--- config.mk ---
export PLATFORM = asap7
export DESIGN_NAME = priority_arbiter_flat
export DESIGN_NICKNAME = d
export VERILOG_FILES = /design/src/rtl/priority_arbiter_if.sv /design/src/rtl/priority_arbiter.sv /design/src/flat_wrapper.sv
export SDC_FILE = /design/constraint.sdc
export NUM_CORES = 1
export LEC_CHECK = 0
export BUFFER_PORTS_ARGS = -buffer_cell BUFx4_ASAP7_75t_R
export CAP_MARGIN = 20
export CORE_AREA = 3 3 9.3 8
export CORNER = TC
export CTS_BUF_LIST = BUFx4_ASAP7_75t_R BUFx8_ASAP7_75t_R BUFx16f_ASAP7_75t_R
export DETAILED_ROUTE_END_ITERATION = 16
export DIE_AREA = 0 0 12.3 11
export MAX_ROUTING_LAYER = M5
export PLACE_DENSITY_LB_ADDON = 0.1
export SYNTH_ARGS = -nofsm -noshare
export SYNTH_HDL_FRONTEND = slang
export SYNTH_SLANG_ARGS = --single-unit
--- constraint.sdc ---
# times in ps, capacitances in fF
create_clock -name clk -period 420 [get_ports clk]
set_input_delay 0 -clock clk [delete_from_list [all_inputs] [get_ports clk]]
set_output_delay 0 -clock clk [all_outputs]
set_load 0.5 [all_outputs]
--- src/rtl/priority_arbiter_if.sv ---
// Request/grant bundle between requesters and the priority arbiter.
// The master side is the arbiter (drives the grant), the slave side is the environment.
interface priority_arbiter_if #(
  parameter int N = 8,
  parameter int W = ($clog2(N) < 1) ? 1 : $clog2(N)
);
  logic [N-1:0] req;
  logic         mode;
  logic         grant_ready;
  logic         grant_valid;
  logic [W-1:0] grant_idx;
  logic [N-1:0] grant_onehot;

  modport master (
    input  req, mode, grant_ready,
    output grant_valid, grant_idx, grant_onehot
  );

  modport slave (
    output req, mode, grant_ready,
    input  grant_valid, grant_idx, grant_onehot
  );
endinterface

--- src/rtl/priority_arbiter.sv ---
// Registered N-way arbiter: fixed (MSB-first) or round-robin priority,
// valid/ready grant handshake with back-to-back grants at one per cycle.
module priority_arbiter #(
  parameter int N = 8,
  parameter int W = ($clog2(N) < 1) ? 1 : $clog2(N)
) (
  input logic            clk,
  input logic            rst_n,
  priority_arbiter_if.master bus
);

  typedef enum logic {IDLE = 1'b0, HOLD = 1'b1} state_t;

  localparam logic [W-1:0] LAST = W'(N - 1);

  state_t       state_q, state_d;
  logic [W-1:0] idx_q, idx_d;
  logic [N-1:0] onehot_q, onehot_d;
  logic [W-1:0] ptr_q, ptr_d, ptr_eff;
  logic [W-1:0] winner;
  logic [N-1:0] masked;
  logic         hs;

  function automatic logic [W-1:0] msb_index(input logic [N-1:0] v);
    logic [W-1:0] r;
    r = '0;
    for (int i = 0; i < N; i++) begin
      if (v[i]) r = W'(i);
    end
    return r;
  endfunction

  function automatic logic [N-1:0] low_mask(input logic [W-1:0] p);
    logic [N-1:0] m;
    for (int i = 0; i < N; i++) begin
      m[i] = (i <= int'(p));
    end
    return m;
  endfunction

  function automatic logic [N-1:0] to_onehot(input logic [W-1:0] idx);
    return {{(N-1){1'b0}}, 1'b1} << idx;
  endfunction

  // Stage p0 input side: pointer update for the accepted grant, then winner search.
  // Round-robin keeps requesters at or below ptr first; if none, wrap to the top.
  always_comb begin
    hs      = (state_q == HOLD) && bus.grant_ready;
    ptr_eff = ptr_q;
    if (hs && bus.mode) ptr_eff = (idx_q == '0) ? LAST : idx_q - W'(1);

    masked = bus.req & low_mask(ptr_eff);
    if (!bus.mode)    winner = msb_index(bus.req);
    else if (|masked) winner = msb_index(masked);
    else              winner = msb_index(bus.req);

    state_d  = state_q;
    idx_d    = idx_q;
    onehot_d = onehot_q;
    ptr_d    = ptr_eff;

    case (state_q)
      IDLE: begin
        if (|bus.req) begin
          state_d  = HOLD;
          idx_d    = winner;
          onehot_d = to_onehot(winner);
        end
      end
      HOLD: begin
        if (hs) begin
          if (|bus.req) begin
            idx_d    = winner;
            onehot_d = to_onehot(winner);
          end else begin
            state_d  = IDLE;
            onehot_d = '0;
          end
        end
      end
      default: begin
        state_d  = IDLE;
        onehot_d = '0;
      end
    endcase
  end

  // Stage p0 registers: every output comes straight from a flop.
  always_ff @(posedge clk) begin
    if (!rst_n) begin
      state_q  <= IDLE;
      idx_q    <= '0;
      onehot_q <= '0;
      ptr_q    <= LAST;
    end else begin
      state_q  <= state_d;
      idx_q    <= idx_d;
      onehot_q <= onehot_d;
      ptr_q    <= ptr_d;
    end
  end

  assign bus.grant_valid  = (state_q == HOLD);
  assign bus.grant_idx    = idx_q;
  assign bus.grant_onehot = onehot_q;

endmodule

--- src/flat_wrapper.sv ---
// flat-port wrapper written by rule: the top's interface ports become plain ports
module priority_arbiter_flat 
#(
  parameter int N = 8,
  parameter int W = ($clog2(N) < 1) ? 1 : $clog2(N)
)
  (clk, rst_n, bus_req, bus_mode, bus_grant_ready, bus_grant_valid, bus_grant_idx, bus_grant_onehot);
  priority_arbiter_if #(.N(N), .W(W)) bus_i ();
  input logic clk;
  input logic rst_n;
  input wire logic [$bits(bus_i.req)-1:0] bus_req;
  input wire logic [$bits(bus_i.mode)-1:0] bus_mode;
  input wire logic [$bits(bus_i.grant_ready)-1:0] bus_grant_ready;
  output wire logic [$bits(bus_i.grant_valid)-1:0] bus_grant_valid;
  output wire logic [$bits(bus_i.grant_idx)-1:0] bus_grant_idx;
  output wire logic [$bits(bus_i.grant_onehot)-1:0] bus_grant_onehot;
  assign bus_i.req = bus_req;
  assign bus_i.mode = bus_mode;
  assign bus_i.grant_ready = bus_grant_ready;
  assign bus_grant_valid = bus_i.grant_valid;
  assign bus_grant_idx = bus_i.grant_idx;
  assign bus_grant_onehot = bus_i.grant_onehot;
  priority_arbiter #(.N(N), .W(W)) u_core (.clk(clk), .rst_n(rst_n), .bus(bus_i));
endmodule
=== Word-level counts from Yosys, hierarchy flattened ===
Cells that the tools add are included.

* Register bits: 15
* Input port bits: 12
* Output and inout bits: 12
* Logic and storage cells: 51

* $add $sub $neg: 1
* Order comparisons: 7
* Eq/ne operators: 2
* Shifts and indexed selects: 1
* Mux-type cells: 28
* Bitwise gates (word level): 2
* Reductions and logical operators: 6

{| class="wikitable"
|+ Operators with widths
! cell !! number
|-
| $mux 3 || 14
|-
| $mux 8 || 3
|-
| $pmux 8 s2 || 1
|-
| $reduce_or 8->1 || 2
|-
| $le 3x3->1 const A || 4
|-
| $and 8x8->8 || 1
|-
| $mux 2 || 4
|-
| $shl 1x3->8 const A || 1
|-
| $le 2x3->1 const A || 2
|-
| $pmux 3 s2 || 1
|-
| $mux 1 || 4
|-
| $le 1x3->1 const A || 1
|-
| $logic_not 3->1 || 1
|-
| $sub 3x1->3 const B || 1
|-
| $logic_and 1x1->1 || 2
|-
| $ne 2x1->1 const B || 1
|-
| $ne 2x2->1 const B || 1
|-
| $pmux 1 s2 || 1
|-
| $reduce_and 2->1 || 1
|-
| $not 1->1 || 1
|}

=== Logic depth before layout (Yosys ltp) ===
Gate-level depths: netlist of the first run.

* Word-level depth: 18
* Depth in mapped cells: 9

=== Worst setup path before layout of the first run ===
No wires, ideal clock.

* Path type: register -> register
* Start: register u_core.idx_q[1], in the netlist u_core.bus.grant_idx[1]
* End: register u_core.onehot_q[1], in the netlist u_core.bus.grant_onehot[1]
* Setup time: 20.4 ps
* Data arrival time: 303.2 ps
* Required time: 399.6 ps
* Setup slack: 96.4 ps
* Cell stages (with the launch flop): 9
* Path buffers: 0
* Clock period less this slack: 323.6 ps
* Cell sequence: DFFHQNx1 AND2x2 XNOR2x2 AOI21x1 AO221x1 AO21x2 AOI211x1 AOI21x1 AO32x1

* Cells in the longest elaborated chain, start to end: 18

{| class="wikitable"
|+ RTL lines
! element !! RTL line !! text
|-
| start, declared || priority_arbiter.sv:17 || <nowiki>logic [W-1:0] idx_q, idx_d;</nowiki>
|-
| start signal, assigned || priority_arbiter.sv:97 || <nowiki>idx_q <= idx_d;</nowiki>
|-
| $sub 3x1->3 / $logic_not 3->1 (equally long branches) || priority_arbiter.sv:50 || <nowiki>if (hs && bus.mode) ptr_eff = (idx_q == '0) ? LAST : idx_q - W'(1);</nowiki>
|-
| $mux 3 (*) (2 in series) || priority_arbiter.sv:50 ||
|-
| $le 1x3->1 || priority_arbiter.sv:36 || <nowiki>m[i] = (i <= int'(p));</nowiki>
|-
| $and 8x8->8 (*) || priority_arbiter.sv:52 || <nowiki>masked = bus.req & low_mask(ptr_eff);</nowiki>
|-
| $mux 1 || priority_arbiter.sv:28 || <nowiki>if (v[i]) r = W'(i);</nowiki>
|-
| $mux 2 (2 in series) || priority_arbiter.sv:28 ||
|-
| $mux 3 (4 in series) || priority_arbiter.sv:28 ||
|-
| $mux 3 (*) || priority_arbiter.sv:54 || <nowiki>else if (|masked) winner = msb_index(masked);</nowiki>
|-
| $mux 3 (*) || priority_arbiter.sv:53 || <nowiki>if (!bus.mode) winner = msb_index(bus.req);</nowiki>
|-
| $shl 1x3->8 (*) || priority_arbiter.sv:42 || <nowiki>return {{(N-1){1'b0}}, 1'b1} << idx;</nowiki>
|-
| $mux 8 || priority_arbiter.sv:72 || <nowiki>if (|bus.req) begin</nowiki>
|-
| $mux 8 || priority_arbiter.sv:71 || <nowiki>if (hs) begin</nowiki>
|-
| $pmux 8 s2 (*) || priority_arbiter.sv:62 || <nowiki>case (state_q)</nowiki>
|-
| end signal, assigned || priority_arbiter.sv:98 || <nowiki>onehot_q <= onehot_d;</nowiki>
|-
| end, declared || priority_arbiter.sv:18 || <nowiki>logic [N-1:0] onehot_q, onehot_d;</nowiki>
|}

Every way passes the cells marked *; elsewhere a longest branch is shown, timed or not. The select of a mux whose other input is x is not followed.
A chain may end at the register's enable or synchronous reset.

=== Worst setup path in the final report of the first run ===
Same ends and word-level chain as after synthesis.

==> flow_metrics.env, run 1 <==
export IMPL_fillers=158
export IMPL_die_area_um2=135
export IMPL_skew_ps=2.77
export IMPL_cts_tree="done"
export IMPL_min_period_ps=334
export IMPL_clk_latency_ps=50
export IMPL_avgViaCountPerCell=6.67
export IMPL_clockRootBuffer="BUFx4"
export IMPL_design_area_um2=19.3
export IMPL_slew_violations=0
export IMPL_layout_drive_gt1_share_pct=36.0
export IMPL_ys_warn_count=1
export IMPL_io_pins=24
export IMPL_area_growth_pct=23.7
export IMPL_synth_area_per_cell_um2=0.118
export IMPL_die_h_um=11
export IMPL_cts_resized=0
export IMPL_pwr_share_seq_pct=41.7
export IMPL_status="complete, no violations"
export IMPL_fin_ws_ps=85.8
export IMPL_r2r_slack_ps=86
export IMPL_multi_input_area_um2=9.93
export IMPL_netSwitchingFraction_pct=31.7
export IMPL_clk_pin_slew_worst_paths_ps=20
export IMPL_r2r_start="u_core.bus.grant_idx[1]"
export IMPL_finalHoldViolations=0
export IMPL_cts_setup_buffers=0
export IMPL_setup_tns_ps=0
export IMPL_drtIter0Drc=18
export IMPL_cts_buffers=3
export IMPL_pwr_density_cell_nw_per_um2=6050
export IMPL_setup_violations=0
export IMPL_gr_usage_all_layers_pct=4.24
export IMPL_utilization_pct=67.3
export IMPL_cp_start_kind="register"
export IMPL_core_area_um2=28.8
export IMPL_mostFrequentLayoutCell="BUFx4"
export IMPL_chipWidth_um=12.3
export IMPL_r2r_end="u_core.bus.grant_onehot[1]"
export IMPL_grt_overflow=0
export IMPL_whs_path_depth=4
export IMPL_io_buffers=23
export IMPL_detailed_place_hpwl_um=312
export IMPL_worst_slew_pin_transition_ps=57.1
export IMPL_drc=0
export IMPL_wl_per_cell_um=1.85
export IMPL_leakage_nw=16.3
export IMPL_htree_num_levels=1
export IMPL_drtAntennaViolNets=0
export IMPL_place_congestion=0.539
export IMPL_synth_seq_cells=15
export IMPL_initial_core_util_pct=54.4
export IMPL_post_dp_cell_area_um2=18.8
export IMPL_grt_pass1_wl_um=572
export IMPL_crit_fanout=5
export IMPL_timing_hold_ws_ps=3.21
export IMPL_fmax_ghz=2.99
export IMPL_min_delay_start="bus_req[7]"
export IMPL_grt_pass1_vias=1186
export IMPL_clock_sinks=15
export IMPL_hold_path_end="u_core.bus.grant_onehot[6]"
export IMPL_grt_setup_unrepaired="no"
export IMPL_regArea_um2=4.37
export IMPL_yosysSeqAreaShare_pct=28.0
export IMPL_p_total_mw=0.117
export IMPL_ff2ff_path_depth=8
export IMPL_vias=1301
export IMPL_yosysUniqueCellTypes=32
export IMPL_grt_start_max_net_pins=10
export IMPL_endpoint_kind="register"
export IMPL_hold_class="input pin to register"
export IMPL_layout_common_cells="BUFx4, INVx1, DFFHQNx1, AO21x1, AOI21x1"
export IMPL_ir_drop_v=0.00185
export IMPL_final_nets=174
export IMPL_clockPowerShare_pct=23.7
export IMPL_maxCapViolCount=0
export IMPL_first_pass_iters=2
export IMPL_criticalPathCategory="register to register"
export IMPL_syn_nets=145
export IMPL_combPwrFrac_pct=34.6
export IMPL_clockBufferDepth=2
export IMPL_stdcell_count=195
export IMPL_p_sw_mw=0.0371
export IMPL_pre_cts_slack_ps=80.7
export IMPL_cp_required_ps=461
export IMPL_rows=17
export IMPL_netlist_instances=133
export IMPL_antenna_cells=0
export IMPL_syn_cell_area_um2=15.6
export IMPL_finalCritPeriodShare_pct=79.6
export IMPL_drt_total_wl_um=361
export IMPL_crit_arrival_ps=375
export IMPL_dp_cells=188
export IMPL_p_int_mw=0.0799
export IMPL_relSlewSlack_pct=82.2
cell type report:
cell class	count	area share, %
multi-input cells	91	51.3
flip-flops and latches	15	22.6
repair buffers	26	13.3
inverters	25	5.80
well taps	34	5.12
clock buffers	3	1.58
clock inverters	1	0.301
logic make-up after synthesis:
group                  count (synthesis)  synth area share [%]
AND/OR/NAND/NOR                       38                  23.4
XOR/XNOR                               3                  3.08
flip-flops                            15                  28.0
buffers and inverters                 27                  8.57
AO/OA/AOI/OAI                         50                  37.0
what timing repair did:
| item | CTS | global route |
|---|---|---|
| endpoints found under the setup margin | 0 | 0 |
| endpoints found under the hold margin | 5 | 0 |
| hold buffers | 3 | 0 |
cells in the mapped netlist, drive strengths merged:
master	instances	area (µm²)
AO31	1	0.233
AND2	8	0.758
OR2	3	0.262
NAND3	2	0.321
OAI22	5	0.729
OA21	4	0.408
NAND2	7	0.671
XOR2	1	0.160
AOI21	10	1.17
NOR2	4	0.350
AOI22	1	0.146
OR4	2	0.204
AO32	5	0.583
DFFHQN	15	4.37
AND4	1	0.102
OR3	4	0.350
BUF	2	0.219
OR5	1	0.117
OA22	1	0.146
AO21	16	1.44
XNOR2	2	0.321
AND3	6	0.525
AOI211	1	0.175
AO221	2	0.292
OAI21	2	0.233
OA211	2	0.233
INV	25	1.12
worst max path at each step:
stage	slack, ps	endpoint	startpoint	cells after the start
after floorplan	96	u_core.bus.grant_onehot[1]	u_core.bus.grant_idx[1]	8
after global placement	87	u_core.bus.grant_onehot[2]	u_core.bus.grant_idx[1]	8
after detailed placement	81	u_core.bus.grant_onehot[1]	u_core.bus.grant_idx[1]	8
after CTS	86	u_core.bus.grant_onehot[1]	u_core.bus.grant_idx[1]	8
after global routing	74	u_core.bus.grant_onehot[1]	u_core.bus.grant_idx[1]	8
final	86	u_core.bus.grant_onehot[1]	u_core.bus.grant_idx[1]	8
layer usage:
metal  vias to the layer above  global-route usage (%)  wire, µm
M3                          86                    5.84       157
M2                         676                    6.99       136
M5                           0                    1.04        15
M4                          16                    2.09        51
M1                         523                       -         -
M6                           0                       -         0
M7                           -                       -         0
critical path, cell delays in order (launching register included):
cell and delay [ps]:
DFFHQNx1 72, XOR2x2 47, AND4x1 38, AO21x1 19, AO221x1 28, AO21x2 28, AOI211x1 24, AOI21x1 34
AO32x1 33
state kept, by name, indices dropped and copies added (netlist names):
signal / cells
u_core.ptr_q: 3
u_core.bus.grant_onehot: 8
u_core.bus.grant_idx: 3
u_core.bus.grant_valid: 1
power by group through the flow:
stage	Clock, mW	Combinational [mW]	Sequential (mW)
finish	0.0277	0.0405	0.0489
global route	0.0296	0.0425	0.0491
detailed placement	0	0.0400	0.0505
floorplan	0	0.0298	0.0501
global placement	0	0.0397	0.0504
CTS	0.0280	0.0406	0.0489
(Power assumes the default switching activity.)
==> run 2: changes to the inputs <==
--- a/config.mk
+++ b/config.mk
@@ -5,13 +5,14 @@
 export SDC_FILE = /design/constraint.sdc
 export NUM_CORES = 1
 export LEC_CHECK = 0
+export ABC_AREA = 1
 export BUFFER_PORTS_ARGS = -buffer_cell BUFx4_ASAP7_75t_R
 export CAP_MARGIN = 20
-export CORE_AREA = 3 3 9.3 8
+export CORE_AREA = 3 3 9.8 8.4
 export CORNER = TC
 export CTS_BUF_LIST = BUFx4_ASAP7_75t_R BUFx8_ASAP7_75t_R BUFx16f_ASAP7_75t_R
 export DETAILED_ROUTE_END_ITERATION = 16
-export DIE_AREA = 0 0 12.3 11
+export DIE_AREA = 0 0 12.8 11.4
 export MAX_ROUTING_LAYER = M5
 export PLACE_DENSITY_LB_ADDON = 0.1
 export SYNTH_ARGS = -nofsm -noshare
==> constraint.sdc (replaced) <==
# times in ps, capacitances in fF
create_clock -name clk -period 330 [get_ports clk]
set_input_delay 0 -clock clk [delete_from_list [all_inputs] [get_ports clk]]
set_output_delay 0 -clock clk [all_outputs]
set_load 0.5 [all_outputs]
==> run 2 against run 1 <==
The run now ends with setup timing unresolved; critical path depth is 5 higher; synthesized cell count increased by 27%; flip-flop and latch count stayed put; via count is 18% higher; maximum frequency fell by 3.7%; critical path type unchanged; critical endpoint is now u_core.bus.grant_onehot[6]; largest power group is now combinational cells; highest routed layer unchanged.
==> flow_metrics.env, run 2 <==
export IMPL_cp_required_ps=373
export IMPL_initial_core_util_pct=55.4
export IMPL_fin_ws_ps=-17.2
export IMPL_mostFrequentLayoutCell="INVx1"
export IMPL_clk_latency_ps=51
export IMPL_ir_drop_v=0.00211
export IMPL_synthFlopType="DFFHQNx1"
export IMPL_grt_pass1_vias=1403
export IMPL_grt_start_max_net_pins=10
export IMPL_final_nets=237
export IMPL_yosysSeqAreaShare_pct=22.8
export IMPL_fmax_ghz=2.88
export IMPL_cts_buffers=3
export IMPL_async_flop_share_pct=0
export IMPL_cp_start_kind="register"
export IMPL_rows=19
export IMPL_first_pass_iters=2
export IMPL_r2r_slack_ps=-17
export IMPL_fillers=177
export IMPL_gr_usage_all_layers_pct=4.42
export IMPL_slew_violations=0
export IMPL_grt_pass1_wl_um=651
export IMPL_clockRootBuffer="BUFx4"
export IMPL_synth_top_area_share_pct=22.8
export IMPL_crit_arrival_ps=391
export IMPL_area_growth_pct=34.8
export IMPL_chipWidth_um=12.8
export IMPL_ys_top_cells_by_count="INVx1, NAND2x1, AOI21x1"
export IMPL_dp_cells=252
export IMPL_yosysMostFrequentCell="INVx1"
export IMPL_wl_m4_um=39
export IMPL_netlist_instances=169
export IMPL_clockBufferDepth=2
export IMPL_drtIter0Drc=23
export IMPL_avgViaCountPerCell=5.84
export IMPL_wl_per_cell_um=1.57
export IMPL_crit_fanout=7
export IMPL_largest_reg_flops=8
export IMPL_criticalPathCategory="register to register"
export IMPL_drt_total_wl_um=411
export IMPL_syn_cell_area_um2=19.2
export IMPL_layout_drive_gt1_share_pct=35.7
export IMPL_place_congestion=0.574
export IMPL_wl_m3_um=179
export IMPL_htree_num_levels=1
export IMPL_ff2ff_path_depth=13
export IMPL_cts_tree="done"
export IMPL_skew_ps=2.86
export IMPL_hold_class="input pin to register"
export IMPL_core_area_um2=34.6
export IMPL_leakage_nw=22.1
export IMPL_pwr_density_cell_nw_per_um2=6820
export IMPL_finalHoldViolations=0
export IMPL_r2r_start="u_core.bus.grant_valid"
export IMPL_relSlewSlack_pct=66.4
export IMPL_grt_setup_unrepaired="yes"
export IMPL_clock_sinks=15
export IMPL_finalCritPeriodShare_pct=105
export IMPL_die_h_um=11.4
export IMPL_r2r_end="u_core.bus.grant_onehot[6]"
export IMPL_min_period_ps=347
export IMPL_crit_path_end="u_core.bus.grant_onehot[6]"
export IMPL_drc=0
export IMPL_io_buffers=23
export IMPL_vias=1529
export IMPL_maxCapViolCount=0
export IMPL_m2_length_um=173
export IMPL_top_layer="M5"
export IMPL_setup_violations=9
export IMPL_endpoint_kind="register"
export IMPL_utilization_pct=74.7
export IMPL_startpoint="u_core.bus.grant_valid"
export IMPL_syn_nets=181
export IMPL_status="finished, violations left"
export IMPL_die_area_um2=146
export IMPL_detailed_place_hpwl_um=357
export IMPL_ys_warn_count=1
export IMPL_synth_area_per_cell_um2=0.114
export IMPL_yosysUniqueCellTypes=23
export IMPL_worst_slew_pin_transition_ps=107
export IMPL_failed_checks="setup timing"
export IMPL_grt_overflow=0
export IMPL_layout_common_cells="INVx1, BUFx4, BUFx3, NAND2x1, AOI21x1"
export IMPL_clk_pin_slew_worst_paths_ps=20
export IMPL_antenna_cells=0
export IMPL_synth_seq_cells=15
export IMPL_stdcell_count=262
export IMPL_netlist_top_cells_area="DFFHQNx1, AOI21x1, OAI21x1"
export IMPL_synth_top_area_cell="DFFHQNx1"
export IMPL_drtAntennaViolNets=0
export IMPL_io_pins=24
## run 2: changes by cell type after synthesis, sizes merged, moves of 9 or more
| cell | before | now |
|---|---|---|
| INV | 25 | 37 |
| OAI21 | 2 | 18 |
| NAND2 | 7 | 24 |
| AO21 | 16 | 5 |
| AOI21 | 10 | 22 |
| NAND3 | 2 | 11 |
| NOR2 | 4 | 20 |
## run 2: what timing repair did
item | CTS | global route
hold buffers | 4 | 0
gates resized for setup | 2 | 2
setup buffers | 1 | 1
setup endpoints to repair | 9 | 10
endpoints found under the hold margin | 6 | 0
cloned | 0 | 0
pin swaps | 12 | 6
## run 2: kinds of logic (layout without fill, tap and decap cells)
kind of cell / Yosys count / after routing / synth area share, %
AND/OR/NAND/NOR: 59 / 59 / 33.7
flip-flops: 15 / 15 / 22.8
buffers and inverters: 42 / 97 / 11.9
AO/OA/AOI/OAI: 52 / 52 / 30.7
XOR/XNOR: 1 / 1 / 0.836
## run 2: through the flow
stage          area (µm²)  power (mW)  hold WS [ps]  setup WS (ps)  setup TNS (ps)
2_1_floorplan        19.2       0.113          22.1          -11.0           -69.6
3_3_place_gp         24.6       0.137          26.2          -9.88           -65.7
4_1_cts              25.6       0.176          7.34          -15.1           -99.1
3_5_place_dp         24.6       0.138          27.1          -15.2           -99.0
5_1_grt              25.9       0.183          7.29          -28.6            -246
6_report             25.9       0.176          7.39          -17.2            -120
## run 2: worst min path at each step
stage               cells after the start  slack (ps)   from         endpoint
floorplan                               2          22  rst_n  u_core.ptr_q[0]
global placement                        2          26  rst_n  u_core.ptr_q[0]
detailed placement                      2          27  rst_n  u_core.ptr_q[2]
CTS                                     4           7  rst_n  u_core.ptr_q[0]
global route                            4           7  rst_n  u_core.ptr_q[0]
finish                                  4           7  rst_n  u_core.ptr_q[0]
## run 2: per-layer routing
layer  GRT usage [%]  vias to the layer above
M6                 -                        0
M4              1.56                       20
M2              7.98                      804
M3              6.03                       67
M1                 -                      638
M7                 -                        -
M5              1.00                        0
## run 2: worst max-delay path, cell delays in order (launching register included)
cell and delay [ps]:
DFFHQNx1 59, BUFx3 33, NOR2x2 21, NOR2x2 17, NOR2x2 26, AOI21x1 26, INVx1 17, NAND2x1 21
BUFx3 21, OAI21x1 11, NAND3x1 17, OAI21x1 29, NAND3x1 24, AOI21x1 12
## run 2: where the power goes
group	total (mW)	internal, mW	switching [mW]
combinational	0.0798	0.0357	0.0441
sequential	0.0608	0.0582	0.00261
clock	0.0357	0.0172	0.0185
## run 2: layout make-up
| cell class | count | area [µm²] | area share, % |
|---|---|---|---|
| Clock buffer | 3 | 0.306 | 1.18 |
| Clock inverter | 1 | 0.0583 | 0.225 |
| Inverter | 37 | 1.76 | 6.82 |
| Multi-Input combinational cell | 112 | 12.9 | 49.9 |
| Sequential cell | 15 | 4.37 | 16.9 |
| Tap cell | 38 | 1.11 | 4.28 |
| Timing Repair Buffer | 56 | 5.35 | 20.7 |
==> run 3: changes to the inputs <==
--- a/config.mk
+++ b/config.mk
@@ -6,7 +6,7 @@
 export NUM_CORES = 1
 export LEC_CHECK = 0
 export ABC_AREA = 1
-export BUFFER_PORTS_ARGS = -buffer_cell BUFx4_ASAP7_75t_R
+export BUFFER_PORTS_ARGS = -buffer_cell BUFx2_ASAP7_75t_R
 export CAP_MARGIN = 20
 export CORE_AREA = 3 3 9.8 8.4
 export CORNER = TC
==> constraint.sdc (replaced) <==
# times in ps, capacitances in fF
create_clock -name clk -period 330 [get_ports clk]
set_input_delay 49.5 -clock clk [delete_from_list [all_inputs] [get_ports clk]]
set_output_delay 49.5 -clock clk [all_outputs]
set_load 0.5 [all_outputs]
==> run 3 against run 2 <==
Largest power group unchanged; setup slack improved by 2.4 ps; utilization is 3.7 points lower; the flow still finishes with violations (setup timing); die area unchanged.
==> flow_metrics.env, run 3 (synthesis gave the netlist of run 2 again) <==
export IMPL_status="finished, violations left"
export IMPL_failed_checks="setup timing"
export IMPL_area_growth_pct=28.1
export IMPL_pwr_density_cell_nw_per_um2=6860
export IMPL_crit_fanout=5
export IMPL_cp_required_ps=367
export IMPL_clk_latency_ps=51
export IMPL_maxCapViolCount=0
export IMPL_core_area_um2=34.6
export IMPL_hold_class="input pin to register"
export IMPL_skew_ps=2.93
export IMPL_endpoint_kind="register"
export IMPL_worst_slew_pin_transition_ps=106
export IMPL_avgViaCountPerCell=5.74
export IMPL_clockRootBuffer="BUFx4"
export IMPL_first_pass_iters=2
export IMPL_min_delay_start="rst_n"
export IMPL_grt_pass1_wl_um=672
export IMPL_whs_path_depth=2
export IMPL_place_congestion=0.575
export IMPL_min_period_ps=345
export IMPL_cts_buffers=3
export IMPL_layout_common_cells="INVx1, BUFx3, NAND2x1, BUFx2, AOI21x1"
export IMPL_ff2ff_path_depth=14
export IMPL_r2r_start="u_core.bus.grant_valid"
export IMPL_cp_start_kind="register"
export IMPL_drt_total_wl_um=400
export IMPL_fillers=197
export IMPL_slew_violations=0
export IMPL_wl_per_cell_um=1.55
export IMPL_ir_drop_v=0.00182
export IMPL_grt_start_max_net_pins=10
export IMPL_io_buffers=23
export IMPL_drtAntennaViolNets=0
export IMPL_clock_sinks=15
export IMPL_grt_overflow=0
export IMPL_crit_arrival_ps=381
export IMPL_initial_core_util_pct=55.4
export IMPL_fin_ws_ps=-14.8
export IMPL_pre_cts_slack_ps=-25.6
export IMPL_largest_reg_flops=8
export IMPL_htree_num_levels=1
export IMPL_rows=19
export IMPL_drtIter0Drc=20
export IMPL_clockBufferDepth=2
export IMPL_finalCritPeriodShare_pct=104
export IMPL_hold_path_end="u_core.ptr_q[1]"
export IMPL_layout_drive_gt1_share_pct=33.6
export IMPL_chipWidth_um=12.8
export IMPL_hold_buffers=0
export IMPL_fmax_ghz=2.90
export IMPL_startpoint="u_core.bus.grant_valid"
export IMPL_clk_pin_slew_worst_paths_ps=19
export IMPL_io_pins=24
export IMPL_setup_violations=9
export IMPL_detailed_place_hpwl_um=353
export IMPL_grt_setup_unrepaired="yes"
export IMPL_die_area_um2=146
export IMPL_criticalPathCategory="register to register"
export IMPL_timing_hold_ws_ps=21.6
export IMPL_final_nets=233
export IMPL_die_h_um=11.4
export IMPL_leakage_nw=20.0
export IMPL_finalHoldViolations=0
export IMPL_cts_tree="done"
export IMPL_gr_usage_all_layers_pct=4.42
export IMPL_p_total_mw=0.169
export IMPL_mostFrequentLayoutCell="INVx1"
export IMPL_vias=1481
export IMPL_drc=0
export IMPL_r2r_end="u_core.bus.grant_onehot[1]"
export IMPL_relSlewSlack_pct=66.9
export IMPL_grt_pass1_vias=1476
export IMPL_antenna_cells=0
export IMPL_r2r_slack_ps=-15
## run 3: changes by cell type in the layout (fill, tap and decap cells not counted)
cell	delta
BUFx4	-23
AND2x2	+1
BUFx2	+19
NAND3x2	-2
NAND3x1	+2
AND2x4	-1
## run 3: per-layer routing
metal | GRT usage [%] | wire (µm) | vias up
M7 | - | 0 | -
M6 | - | 0 | 0
M5 | 1.08 | 18 | 0
M4 | 1.40 | 33 | 16
M3 | 6.23 | 181 | 52
M2 | 7.82 | 167 | 781
M1 | - | - | 632
## run 3: worst max path at each step
stage | end
finish | u_core.bus.grant_onehot[1]
floorplan | u_core.bus.grant_onehot[2]
global route | u_core.bus.grant_onehot[1]
global placement | u_core.bus.grant_idx[0]
CTS | u_core.bus.grant_onehot[6]
detailed placement | u_core.bus.grant_idx[0]
## run 3: layout make-up
type	instances	area, µm²	share of cell area (%)
flip-flops and latches	15	4.37	17.8
repair buffers	52	4.39	17.9
inverters	37	1.76	7.18
clock inverters	1	0.0583	0.237
well taps	38	1.11	4.51
clock buffers	3	0.306	1.25
multi-input cells	112	12.6	51.2
## run 3: where the power goes
| group | switching (mW) | internal (mW) |
|---|---|---|
| registers | 0.00276 | 0.0582 |
| logic | 0.0420 | 0.0302 |
| clock network | 0.0182 | 0.0172 |
## run 3: what timing repair did
action                                  in CTS  in global routing
endpoints found under the hold margin        0                  0
pin swaps                                   10                  5
cloned                                       0                  0
endpoints found under the setup margin       9                 10
gates resized for setup                      2                  0
setup buffers                                1                  0
## run 3: through the flow
stage / area, µm² / setup TNS, ps / util, % / instances
after CTS: 24.6 / -122 / 71.0 / 258
after floorplan: 19.2 / -69.6 / - / 169
after global routing: 24.6 / -246 / 71.0 / 258
after detailed placement: 24.0 / -204 / 69.3 / 253
final: 24.6 / -121 / 71.0 / 258
after global placement: 24.0 / -174 / 69.3 / 253
## run 3: critical path: stages, from the launching register on
cell and delay [ps]:
DFFHQNx1 63, BUFx6f 25, INVx8 7, NAND3x2 16, AOI21x1 20, BUFx3 24, OAI21x1 13, NOR2x1 16
NOR2x1 22, AOI21x1 22, OAI21x1 21, INVx1 14, AOI21x1 36, NAND3x1 17, AOI21x1 14
